$ cat src/rtl/safety_mem_responder.sv
// Purpose: subordinate end of the core req/gnt/rvalid memory protocol, serving one port from a local SRAM.
// Latency: response (rvalid_o) exactly SramLatency cycles after acceptance; gnt_o is combinational.
// Backpressure: stalls via gnt_o=0 when out of credit or when the SRAM arbiter withholds its grant.
module safety_mem_responder #(
  parameter logic [31:0] BaseAddr       = 32'h0000_0000,
  parameter int unsigned MemSizeBytes   = 65536,
  parameter int unsigned SramLatency    = 1,
  parameter int unsigned MaxOutstanding = 2,
  parameter int unsigned SramAddrWidth  = $clog2(MemSizeBytes) - 2
) (
  input  logic                     clk_i,
  input  logic                     rst_ni,
  input  logic                     req_i,
  output logic                     gnt_o,
  input  logic [31:0]              addr_i,
  input  logic                     we_i,
  input  logic [3:0]               be_i,
  input  logic [31:0]              wdata_i,
  output logic                     rvalid_o,
  output logic [31:0]              rdata_o,
  output logic                     err_o,
  output logic                     sram_req_o,
  input  logic                     sram_gnt_i,
  output logic                     sram_we_o,
  output logic [3:0]               sram_be_o,
  output logic [SramAddrWidth-1:0] sram_addr_o,
  output logic [31:0]              sram_wdata_o,
  input  logic [31:0]              sram_rdata_i
);

  localparam int unsigned CntWidth = $clog2(MaxOutstanding + 1);
  localparam logic [CntWidth-1:0] CntMax = CntWidth'(MaxOutstanding);

  // One slot of the response pipeline: what the response must look like when it emerges.
  typedef struct packed {
    logic vld;
    logic err;
    logic rd;
  } resp_t;

  resp_t [SramLatency-1:0] pipe_q, pipe_d;
  logic  [CntWidth-1:0]    cnt_q, cnt_d;

  logic [31:0] offset;
  logic        in_range;
  logic        credit;
  logic        accept;
  resp_t       resp_out;

  // Region offset; checking addr_i >= BaseAddr first keeps the subtraction from wrapping.
  assign offset   = addr_i - BaseAddr;
  assign in_range = (addr_i >= BaseAddr) && (offset < MemSizeBytes);

  // A response leaving this cycle frees its slot immediately, so a full pipe can still accept.
  assign credit = (cnt_q < CntMax) | rvalid_o;

  // Out-of-range requests never reach the SRAM, so they do not wait for its grant.
  assign sram_req_o = req_i & in_range & credit;
  assign gnt_o      = req_i & credit & (in_range ? sram_gnt_i : 1'b1);
  assign accept     = req_i & gnt_o;

  // SRAM payload is a straight pass-through of the core request.
  assign sram_we_o    = we_i;
  assign sram_be_o    = be_i;
  assign sram_wdata_o = wdata_i;
  assign sram_addr_o  = offset[SramAddrWidth+1:2];

  logic unused_offset_bits;
  assign unused_offset_bits = ^{offset[31:SramAddrWidth+2], offset[1:0]};

  // Response formatting: only in-range reads carry SRAM data, errors always return zero data.
  assign resp_out = pipe_q[SramLatency-1];
  assign rvalid_o = resp_out.vld;
  assign err_o    = resp_out.vld & resp_out.err;
  assign rdata_o  = (resp_out.vld & resp_out.rd & ~resp_out.err) ? sram_rdata_i : 32'h0;

  // Next state of the response shift register and the outstanding counter.
  always_comb begin
    pipe_d        = pipe_q;
    pipe_d[0].vld = accept;
    pipe_d[0].err = ~in_range;
    pipe_d[0].rd  = ~we_i;
    for (int i = 1; i < SramLatency; i++) begin
      pipe_d[i] = pipe_q[i-1];
    end
    cnt_d = cnt_q;
    case ({accept, rvalid_o})
      2'b10:   cnt_d = cnt_q + CntWidth'(1);
      2'b01:   cnt_d = cnt_q - CntWidth'(1);
      default: cnt_d = cnt_q;
    endcase
  end

  // State registers; reset discards every in-flight response.
  always_ff @(posedge clk_i or negedge rst_ni) begin
    if (!rst_ni) begin
      pipe_q <= '0;
      cnt_q  <= '0;
    end else begin
      pipe_q <= pipe_d;
      cnt_q  <= cnt_d;
    end
  end

`ifndef SYNTHESIS
  cnt_no_overflow: assert property (@(posedge clk_i) disable iff (!rst_ni)
    !(accept && !rvalid_o && (cnt_q == CntMax)));
  cnt_no_underflow: assert property (@(posedge clk_i) disable iff (!rst_ni)
    !(rvalid_o && !accept && (cnt_q == '0)));
`endif

endmodule
$ cat config.mk
export PLATFORM = asap7
export DESIGN_NAME = safety_mem_responder
export DESIGN_NICKNAME = d
export VERILOG_FILES = /design/src/rtl/safety_mem_responder.sv
export SDC_FILE = /design/constraint.sdc
export NUM_CORES = 1
export LEC_CHECK = 0
export BUFFER_PORTS_ARGS = -buffer_cell BUFx2_ASAP7_75t_R
export CORE_MARGIN = 1
export CORE_UTILIZATION = 28
export CORNER = BC
export DETAILED_ROUTE_END_ITERATION = 10
export PLACE_DENSITY_LB_ADDON = 0.08
export SLEW_MARGIN = 40
export SYNTH_ARGS = -nofsm -noshare
export SYNTH_HDL_FRONTEND = slang
export SYNTH_SLANG_ARGS = --single-unit
$ cat constraint.sdc
# times in ps, capacitances in fF
create_clock -name clk_i -period 318 [get_ports clk_i]
set_input_delay 15.9 -clock clk_i [delete_from_list [all_inputs] [get_ports clk_i]]
set_output_delay 15.9 -clock clk_i [all_outputs]
set_load 0.5 [all_outputs]
**Yosys cells after proc, flatten, opt, wreduce, memory -nomap -nowiden**

Cells that the tools add are included.

- Register bits after elaboration: 5
- Latch bits: 0
- RAM bits: 0
- Bits in read-only memories: 0
- Input port bits: 105
- Output and inout port bits: 87
- Logic and storage cells: 26
- Memories: 0

- Add/subtract/negate cells: 2
- Multipliers: 0
- Divide/modulo/power cells: 0
- Magnitude comparators: 2
- Equality and inequality tests: 2
- Shift-type cells: 0
- Multiplexer cells: 3
- Bitwise operators: 12
- Reduce and logical (&&, ||, !) cells: 1

Operators by type and width:

| kind | number |
|---|---|
| 32-bit by 17-bit < comparator with 1-bit output (second input constant) | 1 |
| 32-bit 2-to-1 mux | 1 |
| 1-bit AND | 8 |
| 2-bit case mux with 2 select lines | 1 |
| 1-bit inverter | 3 |
| 2-bit by 1-bit adder with 2-bit output (second input constant) | 1 |
| 2-bit by 1-bit == test with 1-bit output (second input constant) | 1 |
| 2-bit == test (second input constant) | 1 |
| 2-bit < comparator (second input constant) | 1 |
| 2-bit nonzero test | 1 |
| 2-bit by 1-bit subtractor with 2-bit output (second input constant) | 1 |
| 1-bit 2-to-1 mux | 1 |
| 1-bit OR | 1 |

**Depth between registers and ports, before layout**

Gate-level depths: netlist of the first run.

- Word-level depth: 7
- Gate-level depth with buffers: 6
- Gate-level depth less buffers: 5

**Worst setup path before layout of the first run**

Ideal clock, no wire load.

- Path type: input to register
- Start: input addr_i[30]
- End: register cnt_q[1]
- Arrival: 137.4 ps
- Required time: 303.3 ps
- Setup slack: 165.9 ps
- Stages on the path: 6
- Path through: OR4x1 > OR5x1 > OR3x1 > BUFx6f > OAI21x1 > AO211x2

- Longest elaborated chain between the ends: 6
- Elaborated cells on any way between the ends: 8

Ends and longest elaborated chain:

| what | line | RTL |
|---|---|---|
| from (decl) | 15 | `input logic [31:0] addr_i,` |
| 32-bit by 17-bit < comparator with 1-bit output (*) | 52 | `assign in_range = (addr_i >= BaseAddr) && (offset < MemSizeBytes);` |
| 1-bit 2-to-1 mux (*) | 59 | `assign gnt_o = req_i & credit & (in_range ? sram_gnt_i : 1'b1);` |
| 1-bit AND (*) | 59 |  |
| 1-bit AND (*) | 60 | `assign accept = req_i & gnt_o;` |
| 2-bit by 1-bit == test with 1-bit output or 2-bit == test (tied branches) | 87 | `case ({accept, rvalid_o})` |
| 2-bit case mux with 2 select lines or 2-bit nonzero test (tied branches) | -- |  |
| to (signal assigned) | 101 | `cnt_q <= cnt_d;` |
| to (decl) | 42 | `logic [CntWidth-1:0] cnt_q, cnt_d;` |

Mark *: on every way between the ends. The rest lies on a longest branch, timed or not.
A chain may end at the register's enable or synchronous reset.

**Worst setup path after layout of the first run**

- Start: register pipe_q (netlist bit rvalid_o)
- End: output rdata_o[27]

- Longest elaborated chain between the ends: 3

Ends and longest elaborated chain:

| what | line | RTL |
|---|---|---|
| from (decl) | 41 | `resp_t [SramLatency-1:0] pipe_q, pipe_d;` |
| from (signal assigned) | 100 | `pipe_q <= pipe_d;` |
| 1-bit AND (2 in a row) | 75 | `assign rdata_o = (resp_out.vld & resp_out.rd & ~resp_out.err) ? sram_rdata_i : 32'h0;` |
| 32-bit 2-to-1 mux | 75 |  |
| to (decl) | 20 | `output logic [31:0] rdata_o,` |

Every way passes these cells.

==> summary.md, run 1 <==
| Metric | Value |
|---|---|
| Syn-to-layout area delta | 40.0% |
| Transition time of the tightest slew-check pin | 137 ps |
| Post-CTS sizing | 0 |
| Max_cap viols | 0 |
| Crit path required time | 302 ps |
| Total grt overflow | 0 |
| Clk pin slew, worst setup/hold paths | 9 ps |
| DRT Wirelength | 319 um |
| Leading area contributor after synthesis | BUFx2 |
| Origin of the critical flop-to-flop path | rvalid_o$_DFF_PN0_ |
| Most numerous cell in the Yosys netlist | BUFx2 |
| Fraction of synthesized cell area taken by the top area cell type | 35.5% |
| Result of the run | complete, no violations |
| Detailed placement HPWL | 285 um |
| Buf/Inv on CP | 2 |
| Placeable core region | 38.9 um2 |
| Worst EP arrival | 223 ps |
| CP cell instances | INVx1, AND3x1, AND2x2, BUFx2 |
| Part of the cycle the worst path needs | 75.0% |
| Maximum fanout along the worst path | 32 |
| Vias post-DR | 1,021 |
| Flops & latches, synth | 5 |
| Via count of the first global-routing pass | 1,063 |
| Power per cell area | 5170 nW/um2 |
| Cell family with most CP delay | simple AND/OR/NAND/NOR gates |
| First DRT Iteration DRCs | 9 |
| Overall track demand over capacity in global routing | 5.35% |
| Hold Slack | 6.31 ps |
| Io pins | 192 |
| Main area contributors after synthesis | BUFx2, AND2x2, DFFASRHQNx1 |
| Wirelength per Cell | 1.55 um |
| Global-route wire length before repair | 473 um |
| Share of the core filled with cells | 39.9% |
| HP Class | primary input to flip-flop |
| Maximum vdd ir drop | 1350 uV |
| Startpoint-to-endpoint class of the critical path | flip-flop to primary output |
| Count of cell types in the netlist | 18 |
| Drt first pass iters | 2 |
| Area of combinational cells with multiple inputs | 4.90 um2 |
| Die Area | 68.8 um2 |
| Final sum of negative setup slack | 0 ps |
| Height of the die | 8.29 um |
| Clock sink count | 5 |
| TritonCTS Buffers | 3 |
| Setup slack, reg-to-reg | 171 ps |
| Clock root buffer master | BUFx2 |
| Number of cells on the worst hold path | 3 |
| Time the final worst path needs with I/O delays and setup | 239 ps |
| Worst clock skew on the final layout | 0.928 ps |
| Endpoint kind of the worst setup timing path | primary output |
| Predominant post-synthesis flop cell | DFFASRHQNx1 |
| Yosys warning total | 1 |
| # setup viols final | 0 |
| Antenna diode count | 0 |
| Final weighted congestion in routability-driven placement | 0.527 |
| Worst slew margin relative to its limit | 57.3% |
| Site row count | 23 |
| Maximum number of pins on one net before global-route repair | 33 |
| TritonCTS clock tree | built |
| Number of logic stages on the critical path including buffering | 4 |
| Mean instance size in the synthesized netlist | 0.0965 um2 |
| FFs w/ async S/R, synth | 100% |
| Maximum clock insertion buffer count | 2 |
| Post-route antenna net violation count | 0 |
| Netlist area before placement | 11.1 um2 |
| Horiz. Die Dim | 8.29 um |
| Count of input and output buffers | 89 |
| Post-CTS Hold Fix Bufs | 3 |
| Clock insertion delay at the later pin of the skew report | 26 ps |
| Effective utilization at floorplan | 28.5% |
| Post-Syn Instances | 115 |
| Filler cells | 204 |
| Number of levels in the clock H-tree | 1 |
| Leakage | 9.86 nW |
| FF/Latch Area | 1.90 um2 |
| Slowest cell delay on critical path | 76 ps |
| Highest-delay cell along the critical path | AND3x1 |
| Startpoint of the most critical setup path | rvalid_o$_DFF_PN0_ |
| Worst setup SP type | flip-flop |
| Setup repair bufs after CTS | 0 |
| Layout cell share with drive strength beyond 1 | 83.8% |
| Most numerous cell types in the synthesized netlist | BUFx2, AND2x2, DFFASRHQNx1, INVx1, OR4x1 |
| Endpoints failing hold | 0 |
| Worst min-delay path startpoint | we_i |
| R2R depth | 4 |
| Residual DRC count | 0 |
| Upper clock frequency limit | 4.19 GHz |
| Final-stage net count | 266 |
| Sequential element share of the synthesized area | 17.1% |
| Detailed-route vias per instance | 4.96 |
| Unrepaired setup endpoints after global routing | no |
| Number of max-slew violations in the final report | 0 |
registers in the layout (all words and copies together), names as in the netlist:
name and cells:
cnt_q 2, pipe_q 2, rvalid_o 1
final timing paths:
kind | to
setup reg to reg | cnt_q[0]$_DFFE_PN0P_
setup / recovery | rdata_o[27]
hold / removal | pipe_q[0]$_DFF_PN0_
hold reg to reg | cnt_q[1]$_DFFE_PN0P_
min in group asynchronous | cnt_q[1]$_DFFE_PN0P_
max in group asynchronous | cnt_q[0]$_DFFE_PN0P_
cell usage in the layout (no fill, tap or decap):
cell | synthesis | routed
OR3x1 | 1 | 1
NOR2x1 | 1 | 1
OAI21x1 | 2 | 2
BUFx2 | 54 | 96
AO211x2 | 1 | 1
TIEHIx1 | 1 | 5
DFFASRHQNx1 | 5 | 5
OR5x1 | 1 | 1
OR4x1 | 3 | 3
INVx1 | 4 | 4
XNOR2x2 | 1 | 1
OA21x2 | 2 | 2
AOI21x1 | 1 | 1
AND3x1 | 2 | 2
AND2x2 | 33 | 33
OA211x2 | 1 | 1
XNOR2x1 | 1 | 1
stage by stage:
stage	cells	setup slack (ps)	power (mW)	instance area, um2
2_1_floorplan	119	166	0.0508	11.3
3_3_place_gp	199	110	0.0538	15.0
6_report	206	79.5	0.0803	15.5
3_5_place_dp	199	106	0.0541	15.0
5_1_grt	206	65.3	0.0831	15.5
4_1_cts	206	77.7	0.0810	15.5
worst min-delay path, stage by stage:
cell   delay [ps]
BUFx2          10
BUFx2          12
INVx1           5
logic make-up (layout without fill, tap and decap cells):
logic type | Yosys count | in the layout | share of synthesized area [%]
buffers and inverters | 59 | 100 | 38.4
and+or+nand+nor | 41 | 41 | 33.0
AOI/OAI and AO/OA | 7 | 7 | 8.15
DFF | 5 | 5 | 17.1
xor gates and xnor gates | 2 | 2 | 3.02
other | 1 | 5 | 0.394
layer usage:
metal	routed length, um	vias to the layer above	part of all wire (%)	track usage (%)
M1	-	388	-	-
M2	95	401	30	9.54
M3	101	112	32	8.21
M4	76	80	24	4.88
M5	36	40	11	3.01
M6	10	0	3.1	2.30
M7	0	-	0	0
layout make-up:
class                   count  area share (%)
well taps                  46            8.64
multi-input cells          50            31.5
repair buffers             92            43.2
inverters                   4            1.13
tie cells                   5            1.41
flip-flops and latches      5            12.2
clock buffers               4            1.88
report_power, final:
part / total, mW / internal (mW) / switching (mW)
clock: 0.0259 / 0.0165 / 0.00939
combinational: 0.0265 / 0.0185 / 0.00797
sequential: 0.0279 / 0.0235 / 0.00446
Power figures use the tool's default switching activity.
==> run 2, diff against run 1 <==
--- a/config.mk
+++ b/config.mk
@@ -7,7 +7,7 @@
 export LEC_CHECK = 0
 export BUFFER_PORTS_ARGS = -buffer_cell BUFx2_ASAP7_75t_R
 export CORE_MARGIN = 1
-export CORE_UTILIZATION = 28
+export CORE_UTILIZATION = 23
 export CORNER = BC
 export DETAILED_ROUTE_END_ITERATION = 10
 export PLACE_DENSITY_LB_ADDON = 0.08
==> constraint.sdc (replaced) <==
# times in ps, capacitances in fF
create_clock -name clk_i -period 210 [get_ports clk_i]
set_input_delay 10.5 -clock clk_i [delete_from_list [all_inputs] [get_ports clk_i]]
set_output_delay 10.5 -clock clk_i [all_outputs]
set_load 0.5 [all_outputs]
==> summary.md, run 2 (synthesized netlist as in run 1, its figures left out) <==
| Metric | Value |
|---|---|
| Hold Slack | 0.833 ps (-5.48 ps) |
| Drt first pass iters | 2 (unchanged) |
| Maximum clock insertion buffer count | 2 (unchanged) |
| Detailed-route vias per instance | 4.88 (-1.5%) |
| Antenna diode count | 0 (unchanged) |
| Leakage | 10.0 nW (+1.5%) |
| Origin of the critical flop-to-flop path | rvalid_o$_DFF_PN0_ |
| Global routing M3 resource utilization | 6.33% (-1.9 points) |
| Clk pin slew, worst setup/hold paths | 9 ps (about the same) |
| Io pins | 192 (unchanged) |
| M2 routed wirelength after detailed routing | 96 um (+1.1%) |
| Number of max-slew violations in the final report | 0 (unchanged) |
| Setup slack, reg-to-reg | 63 ps (-108 ps) |
| Power per cell area | 7730 nW/um2 (+50%) |
| Most common cell after layout, fill and taps aside | BUFx2 |
| Placeable core region | 46.7 um2 (+20%) |
| Die Area | 80.0 um2 (+16%) |
| Endpoint kind of the worst setup timing path | primary output |
| R2R depth | 4 (unchanged) |
| Count of input and output buffers | 89 (unchanged) |
| CP cell instances | INVx1, AND3x1, BUFx3, AND2x2, BUFx2 |
| Post-route standard cell area excluding fillers | 15.8 um2 (+1.8%) |
| Final weighted congestion in routability-driven placement | 0.505 (-4.1%) |
| Max_cap viols | 0 (unchanged) |
| Worst setup SP type | flip-flop |
| Height of the die | 8.95 um (+7.8%) |
| Wirelength per Cell | 1.47 um (-5.0%) |
| Detailed placement HPWL | 281 um (-1.5%) |
| Number of levels in the clock H-tree | 1 (unchanged) |
| DRT Wirelength | 312 um (-2.2%) |
| Most used routing layer | M2 |
| Clock insertion delay at the later pin of the skew report | 26 ps (about the same) |
| Time the final worst path needs with I/O delays and setup | 203 ps |
| TritonCTS clock tree | built |
| Via count of the first global-routing pass | 1,060 (-0.28%) |
| # setup viols final | 0 (unchanged) |
| Clock root buffer master | BUFx2 |
| HP Class | primary input to asynchronous set/reset pin |
| Setup repair bufs after CTS | 0 (unchanged) |
| Overall track demand over capacity in global routing | 4.56% (-0.79 points) |
| Syn-to-layout area delta | 42.4% |
| M4 routed wirelength | 77 um (+1.3%) |
| M2 usage | 8.55% (-0.99 points) |
| Transition time of the tightest slew-check pin | 54.2 ps (-82.5 ps) |
| Maximum fanout along the worst path | 32 (unchanged) |
| Site row count | 25 (+8.7%) |
| Global Route M4 Usage | 3.57% (-1.3 points) |
| Residual DRC count | 0 (unchanged) |
| Layout cell share with drive strength beyond 1 | 84.0% (+0.20 points) |
| RR Endpoint | cnt_q[0]$_DFFE_PN0P_ |
| Worst slew margin relative to its limit | 83.1% (+26 points) |
| Highest-count cells in the layout ignoring fill and taps | BUFx2, AND2x2, DFFASRHQNx1, TIEHIx1, INVx1 |
| Clock sink count | 5 (unchanged) |
| Effective utilization at floorplan | 23.8% (-4.7 points) |
| Global-route wire length before repair | 469 um (-0.85%) |
| TritonCTS Buffers | 3 (unchanged) |
| Vias post-DR | 1,035 (+1.4%) |
| Unrepaired setup endpoints after global routing | no |
| Filler cells | 250 (+23%) |
| Startpoint-to-endpoint class of the critical path | flip-flop to primary output |
| Final-stage net count | 268 (+0.75%) |
| Maximum vdd ir drop | 1480 uV (+10%) |
| Horiz. Die Dim | 8.95 um (+7.8%) |
| Maximum number of pins on one net before global-route repair | 33 (unchanged) |
| Endpoints failing hold | 0 (unchanged) |
| Worst clock skew on the final layout | 1.41 ps (+0.485 ps) |
| Highest-delay cell along the critical path | DFFASRHQNx1 |
| Crit path required time | 200 ps (-103 ps) |
| Worst EP arrival | 193 ps (-30 ps) |
| Post-route antenna net violation count | 0 (unchanged) |
| Total grt overflow | 0 (unchanged) |
| First DRT Iteration DRCs | 2 (-7) |
| Final sum of negative setup slack | 0 ps (unchanged) |
| Routed M3 length | 87 um (-14%) |
| Part of the cycle the worst path needs | 96.9% |
| Placed instance area | 15.2 um2 (+1.4%) |
| Slowest cell delay on critical path | 49 ps (-28 ps) |
| Upper clock frequency limit | 4.92 GHz |
| Result of the run | complete, no violations |
-- run 2: changes by cell type in the layout (fill, tap and decap cells not counted) --
| cell | before | now |
|---|---|---|
| BUFx2 | 96 | 97 |
| BUFx3 | 0 | 1 |
-- run 2: how the worst max path moves through the flow --
| stage | cells after the start | slack, ps | endpoint | start |
|---|---|---|---|---|
| after global placement | 5 | 39 | rdata_o[20] | rvalid_o$_DFF_PN0_ |
| after CTS | 5 | 8 | rdata_o[20] | rvalid_o$_DFF_PN0_ |
| after detailed placement | 5 | 37 | rdata_o[20] | rvalid_o$_DFF_PN0_ |
| final | 5 | 7 | rdata_o[20] | rvalid_o$_DFF_PN0_ |
| after global routing | 5 | 0.2 | rdata_o[11] | rvalid_o$_DFF_PN0_ |
| after floorplan | 6 | 63 | cnt_q[1]$_DFFE_PN0P_ | addr_i[30] |
-- run 2: power by group --
group          switching (mW)  internal, mW
logic                  0.0119        0.0284
registers             0.00668        0.0355
clock network          0.0148        0.0249
total                  0.0334        0.0888
-- run 2: final cells by class --
class	count	area [um2]	share of cell area [%]
clock buffers	4	0.292	1.85
inverters	4	0.175	1.11
multi-input cells	50	4.90	31.0
flip-flops and latches	5	1.90	12.0
well taps	50	1.46	9.23
tie cells	5	0.219	1.38
repair buffers	94	6.87	43.5
-- run 2: through the flow --
| stage | std cells | total power, mW | util, % | setup slack, ps |
|---|---|---|---|---|
| finish | 212 | 0.122 | 33.9 | 6.59 |
| global route | 212 | 0.127 | 33.9 | 0.246 |
| CTS | 212 | 0.123 | 33.9 | 7.58 |
| detailed placement | 204 | 0.0816 | 32.6 | 36.8 |
| global placement | 204 | 0.0812 | 32.6 | 38.7 |
| floorplan | 119 | 0.0770 | - | 63.3 |
-- run 2: metal layers --
layer  part of all wire [%]  vias up
M7                        0        -
M6                      2.6        0
M5                       13       36
M4                       25       89
M3                       28      103
M2                       31      415
M1                        -      392
-- run 2: what timing repair did --
action                    in CTS  in global routing
gates resized for setup        0                  0
hold endpoints to repair       6                  0
hold buffers                   4                  0
-- run 2: critical path, delay by kind of cell, from the launching register on --
| family | cells | cell delay [ps] |
|---|---|---|
| buf+inv | 3 | 66 |
| flops | 1 | 49 |
| simple gates | 2 | 44 |
==> run 3, diff against run 2 <==
--- a/config.mk
+++ b/config.mk
@@ -5,9 +5,10 @@
 export SDC_FILE = /design/constraint.sdc
 export NUM_CORES = 1
 export LEC_CHECK = 0
+export ABC_AREA = 1
 export BUFFER_PORTS_ARGS = -buffer_cell BUFx2_ASAP7_75t_R
 export CORE_MARGIN = 1
-export CORE_UTILIZATION = 23
+export CORE_UTILIZATION = 26
 export CORNER = BC
 export DETAILED_ROUTE_END_ITERATION = 10
 export PLACE_DENSITY_LB_ADDON = 0.08
==> summary.md, run 3 <==
| Metric | Value |
|---|---|
| Wirelength per Cell | 1.44 um (-2.1%) |
| Mean instance size in the synthesized netlist | 0.103 um2 (+6.3%) |
| M2 usage | 8.34% (-0.21 points) |
| Count of input and output buffers | 89 (unchanged) |
| Via count of the first global-routing pass | 1,102 (+4.0%) |
| Detailed placement HPWL | 312 um (+11%) |
| Worst min-delay path startpoint | we_i |
| Site row count | 26 (+4.0%) |
| Count of cell types in the netlist | 18 (unchanged) |
| Fraction of synthesized cell area taken by the top area cell type | 30.0% (-5.5 points) |
| Most numerous cell in the Yosys netlist | BUFx2 |
| Placeable core region | 49.7 um2 (+6.4%) |
| Global-route wire length before repair | 499 um (+6.4%) |
| Placed instance area | 17.5 um2 (+15%) |
| Share of the core filled with cells | 36.6% (+2.8 points) |
| Startpoint-to-endpoint class of the critical path | flip-flop to primary output |
| Worst hold path endpoint | pipe_q[0]$_DFF_PN0_ |
| Global routing M3 resource utilization | 8.21% (+1.9 points) |
| Maximum number of pins on one net before global-route repair | 26 (-21%) |
| Worst EP arrival | 183 ps (-10 ps) |
| First DRT Iteration DRCs | 5 (+3) |
| Total grt overflow | 0 (unchanged) |
| Maximum clock insertion buffer count | 2 (unchanged) |
| Unrepaired setup endpoints after global routing | no |
| Final sum of negative setup slack | 0 ps (unchanged) |
| Post-Place Setup Slack | 33.7 ps (-3.02 ps) |
| Layout cell share with drive strength beyond 1 | 85.3% (+1.4 points) |
| Height of the die | 9.10 um (+1.8%) |
| Post-CTS sizing | 0 (unchanged) |
| Post-route antenna net violation count | 0 (unchanged) |
| Main area contributors after synthesis | BUFx2, AND2x2, DFFASRHQNx1 |
| Sequential element share of the synthesized area | 14.4% (-2.6 points) |
| Hold Slack | 0.846 ps (+0.0130 ps) |
| Clock root buffer master | BUFx2 |
| Maximum fanout along the worst path | 25 (-22%) |
| Endpoint kind of the worst setup timing path | primary output |
| Clock insertion delay at the later pin of the skew report | 26 ps (about the same) |
| FFs w/ async S/R, synth | 100% (unchanged) |
| Number of levels in the clock H-tree | 1 (unchanged) |
| Result of the run | complete, no violations |
| Die Area | 82.9 um2 (+3.6%) |
| Maximum vdd ir drop | 2700 uV (+82%) |
| Leading area contributor after synthesis | BUFx2 |
| Overall track demand over capacity in global routing | 4.79% (+0.22 points) |
| Worst clock skew on the final layout | 0.0757 ps (-1.34 ps) |
| Clk pin slew, worst setup/hold paths | 9 ps (about the same) |
| Crit path required time | 200 ps (about the same) |
| Global Route M4 Usage | 3.34% (-0.23 points) |
| DRT Wirelength | 330 um (+5.8%) |
| Number of max-slew violations in the final report | 0 (unchanged) |
| Part of the cycle the worst path needs | 92.3% (-4.5 points) |
| Post-placement cell count | 220 (+7.8%) |
| Post-route standard cell area excluding fillers | 18.2 um2 (+15%) |
| Netlist area before placement | 13.1 um2 (+18%) |
| Leakage | 11.5 nW (+15%) |
| Area of combinational cells with multiple inputs | 6.93 um2 (+41%) |
| Io pins | 192 (unchanged) |
| Flops & latches, synth | 5 (unchanged) |
| TritonCTS Buffers | 3 (unchanged) |
| Most common cell after layout, fill and taps aside | BUFx2 |
| Residual DRC count | 0 (unchanged) |
| Horiz. Die Dim | 9.10 um (+1.8%) |
| Final weighted congestion in routability-driven placement | 0.532 (+5.3%) |
| Worst slew margin relative to its limit | 87.4% (+4.3 points) |
| Most numerous cell types in the synthesized netlist | BUFx2, AND2x2, NOR2x2 |
| Final-stage net count | 283 (+5.6%) |
| Yosys warning total | 1 (unchanged) |
| Vias post-DR | 1,108 (+7.1%) |
| Most used routing layer | M2 |
| Upper clock frequency limit | 5.16 GHz (+4.9%) |
| Antenna diode count | 0 (unchanged) |
| Detailed-route vias per instance | 4.84 (-0.89%) |
| Endpoints failing hold | 0 (unchanged) |
| Number of cells on the worst hold path | 3 |
| Highest-count cells in the layout ignoring fill and taps | BUFx2, AND2x2, NOR2x2 |
| Predominant post-synthesis flop cell | DFFASRHQNx1 |
| RR Endpoint | cnt_q[0]$_DFFE_PN0P_ |
| Worst setup SP type | flip-flop |
| Syn-to-layout area delta | 38.7% |
| Post-route total power | 228 uW (+87%) |
| R2R depth | 5 (+1) |
| Time the final worst path needs with I/O delays and setup | 194 ps (-9.51 ps) |
| Worst setup slack after layout | 16.1 ps (+9.51 ps) |
| Max_cap viols | 0 (unchanged) |
| Drt first pass iters | 2 (unchanged) |
| Power per cell area | 12,500 nW/um2 (+62%) |
| Final standard cell count with taps included and fillers excluded | 229 (+8.0%) |
| TritonCTS clock tree | built |
| Clock sink count | 5 (unchanged) |
| Setup slack, reg-to-reg | 43 ps (-20 ps) |
| Filler cells | 254 (+1.6%) |
| Transition time of the tightest slew-check pin | 40.3 ps (-13.9 ps) |
| Origin of the critical flop-to-flop path | rvalid_o$_DFF_PN0_ |
| Effective utilization at floorplan | 26.4% (+2.6 points) |
| HP Class | primary input to flip-flop |
| # setup viols final | 0 (unchanged) |
| Post-Syn Instances | 128 (+11%) |
| FF/Latch Area | 1.90 um2 (unchanged) |
[run 3: worst max-delay path, cell delays in order (launching register included)]
cell,delay [ps]
DFFASRHQNx1,54
INVx5,12
AND3x1,34
BUFx6f,25
AND2x2,16
BUFx2,12
[run 3: kinds of logic after synthesis]
logic type / after synthesis / share of synthesized area [%]
compound gates: 4 / 3.44
simple gates: 54 / 44.3
flops: 5 / 14.4
buf+inv: 60 / 32.4
xor+xnor: 4 / 5.00
other cells: 1 / 0.333
[run 3: worst max path at each step]
stage | cells past startpoint | to | from
global placement | 5 | cnt_q[0]$_DFFE_PN0P_ | rvalid_o$_DFF_PN0_
CTS | 5 | rdata_o[13] | rvalid_o$_DFF_PN0_
finish | 5 | rdata_o[12] | rvalid_o$_DFF_PN0_
floorplan | 5 | cnt_q[0]$_DFFE_PN0P_ | rvalid_o$_DFF_PN0_
detailed placement | 5 | cnt_q[0]$_DFFE_PN0P_ | rvalid_o$_DFF_PN0_
global route | 5 | rdata_o[13] | rvalid_o$_DFF_PN0_
[run 3: routing by layer]
layer  routed length (um)  part of all wire [%]
M7                      0                     0
M6                      5                   1.5
M5                     36                    11
M4                     77                    23
M3                    116                    35
M2                     94                    28
[run 3: timing repair]
action | 4_1_cts | 5_1_grt
setup endpoints to repair | 0 | 16
hold buffers | 3 | 0
setup buffers | 0 | 2
hold endpoints to repair | 6 | 0
[run 3: power breakdown]
group | switching [mW] | internal (mW)
clock network | 0.0142 | 0.0249
registers | 0.0122 | 0.0482
logic | 0.0520 | 0.0767
[run 3: final cells by class]
class | count | share of cell area (%)
Timing Repair Buffer | 95 | 38.6
Multi-Input combinational cell | 62 | 38.1
Sequential cell | 5 | 10.4
Tap cell | 52 | 8.33
Inverter | 6 | 1.76
Clock buffer | 4 | 1.60
Tie cell | 5 | 1.20
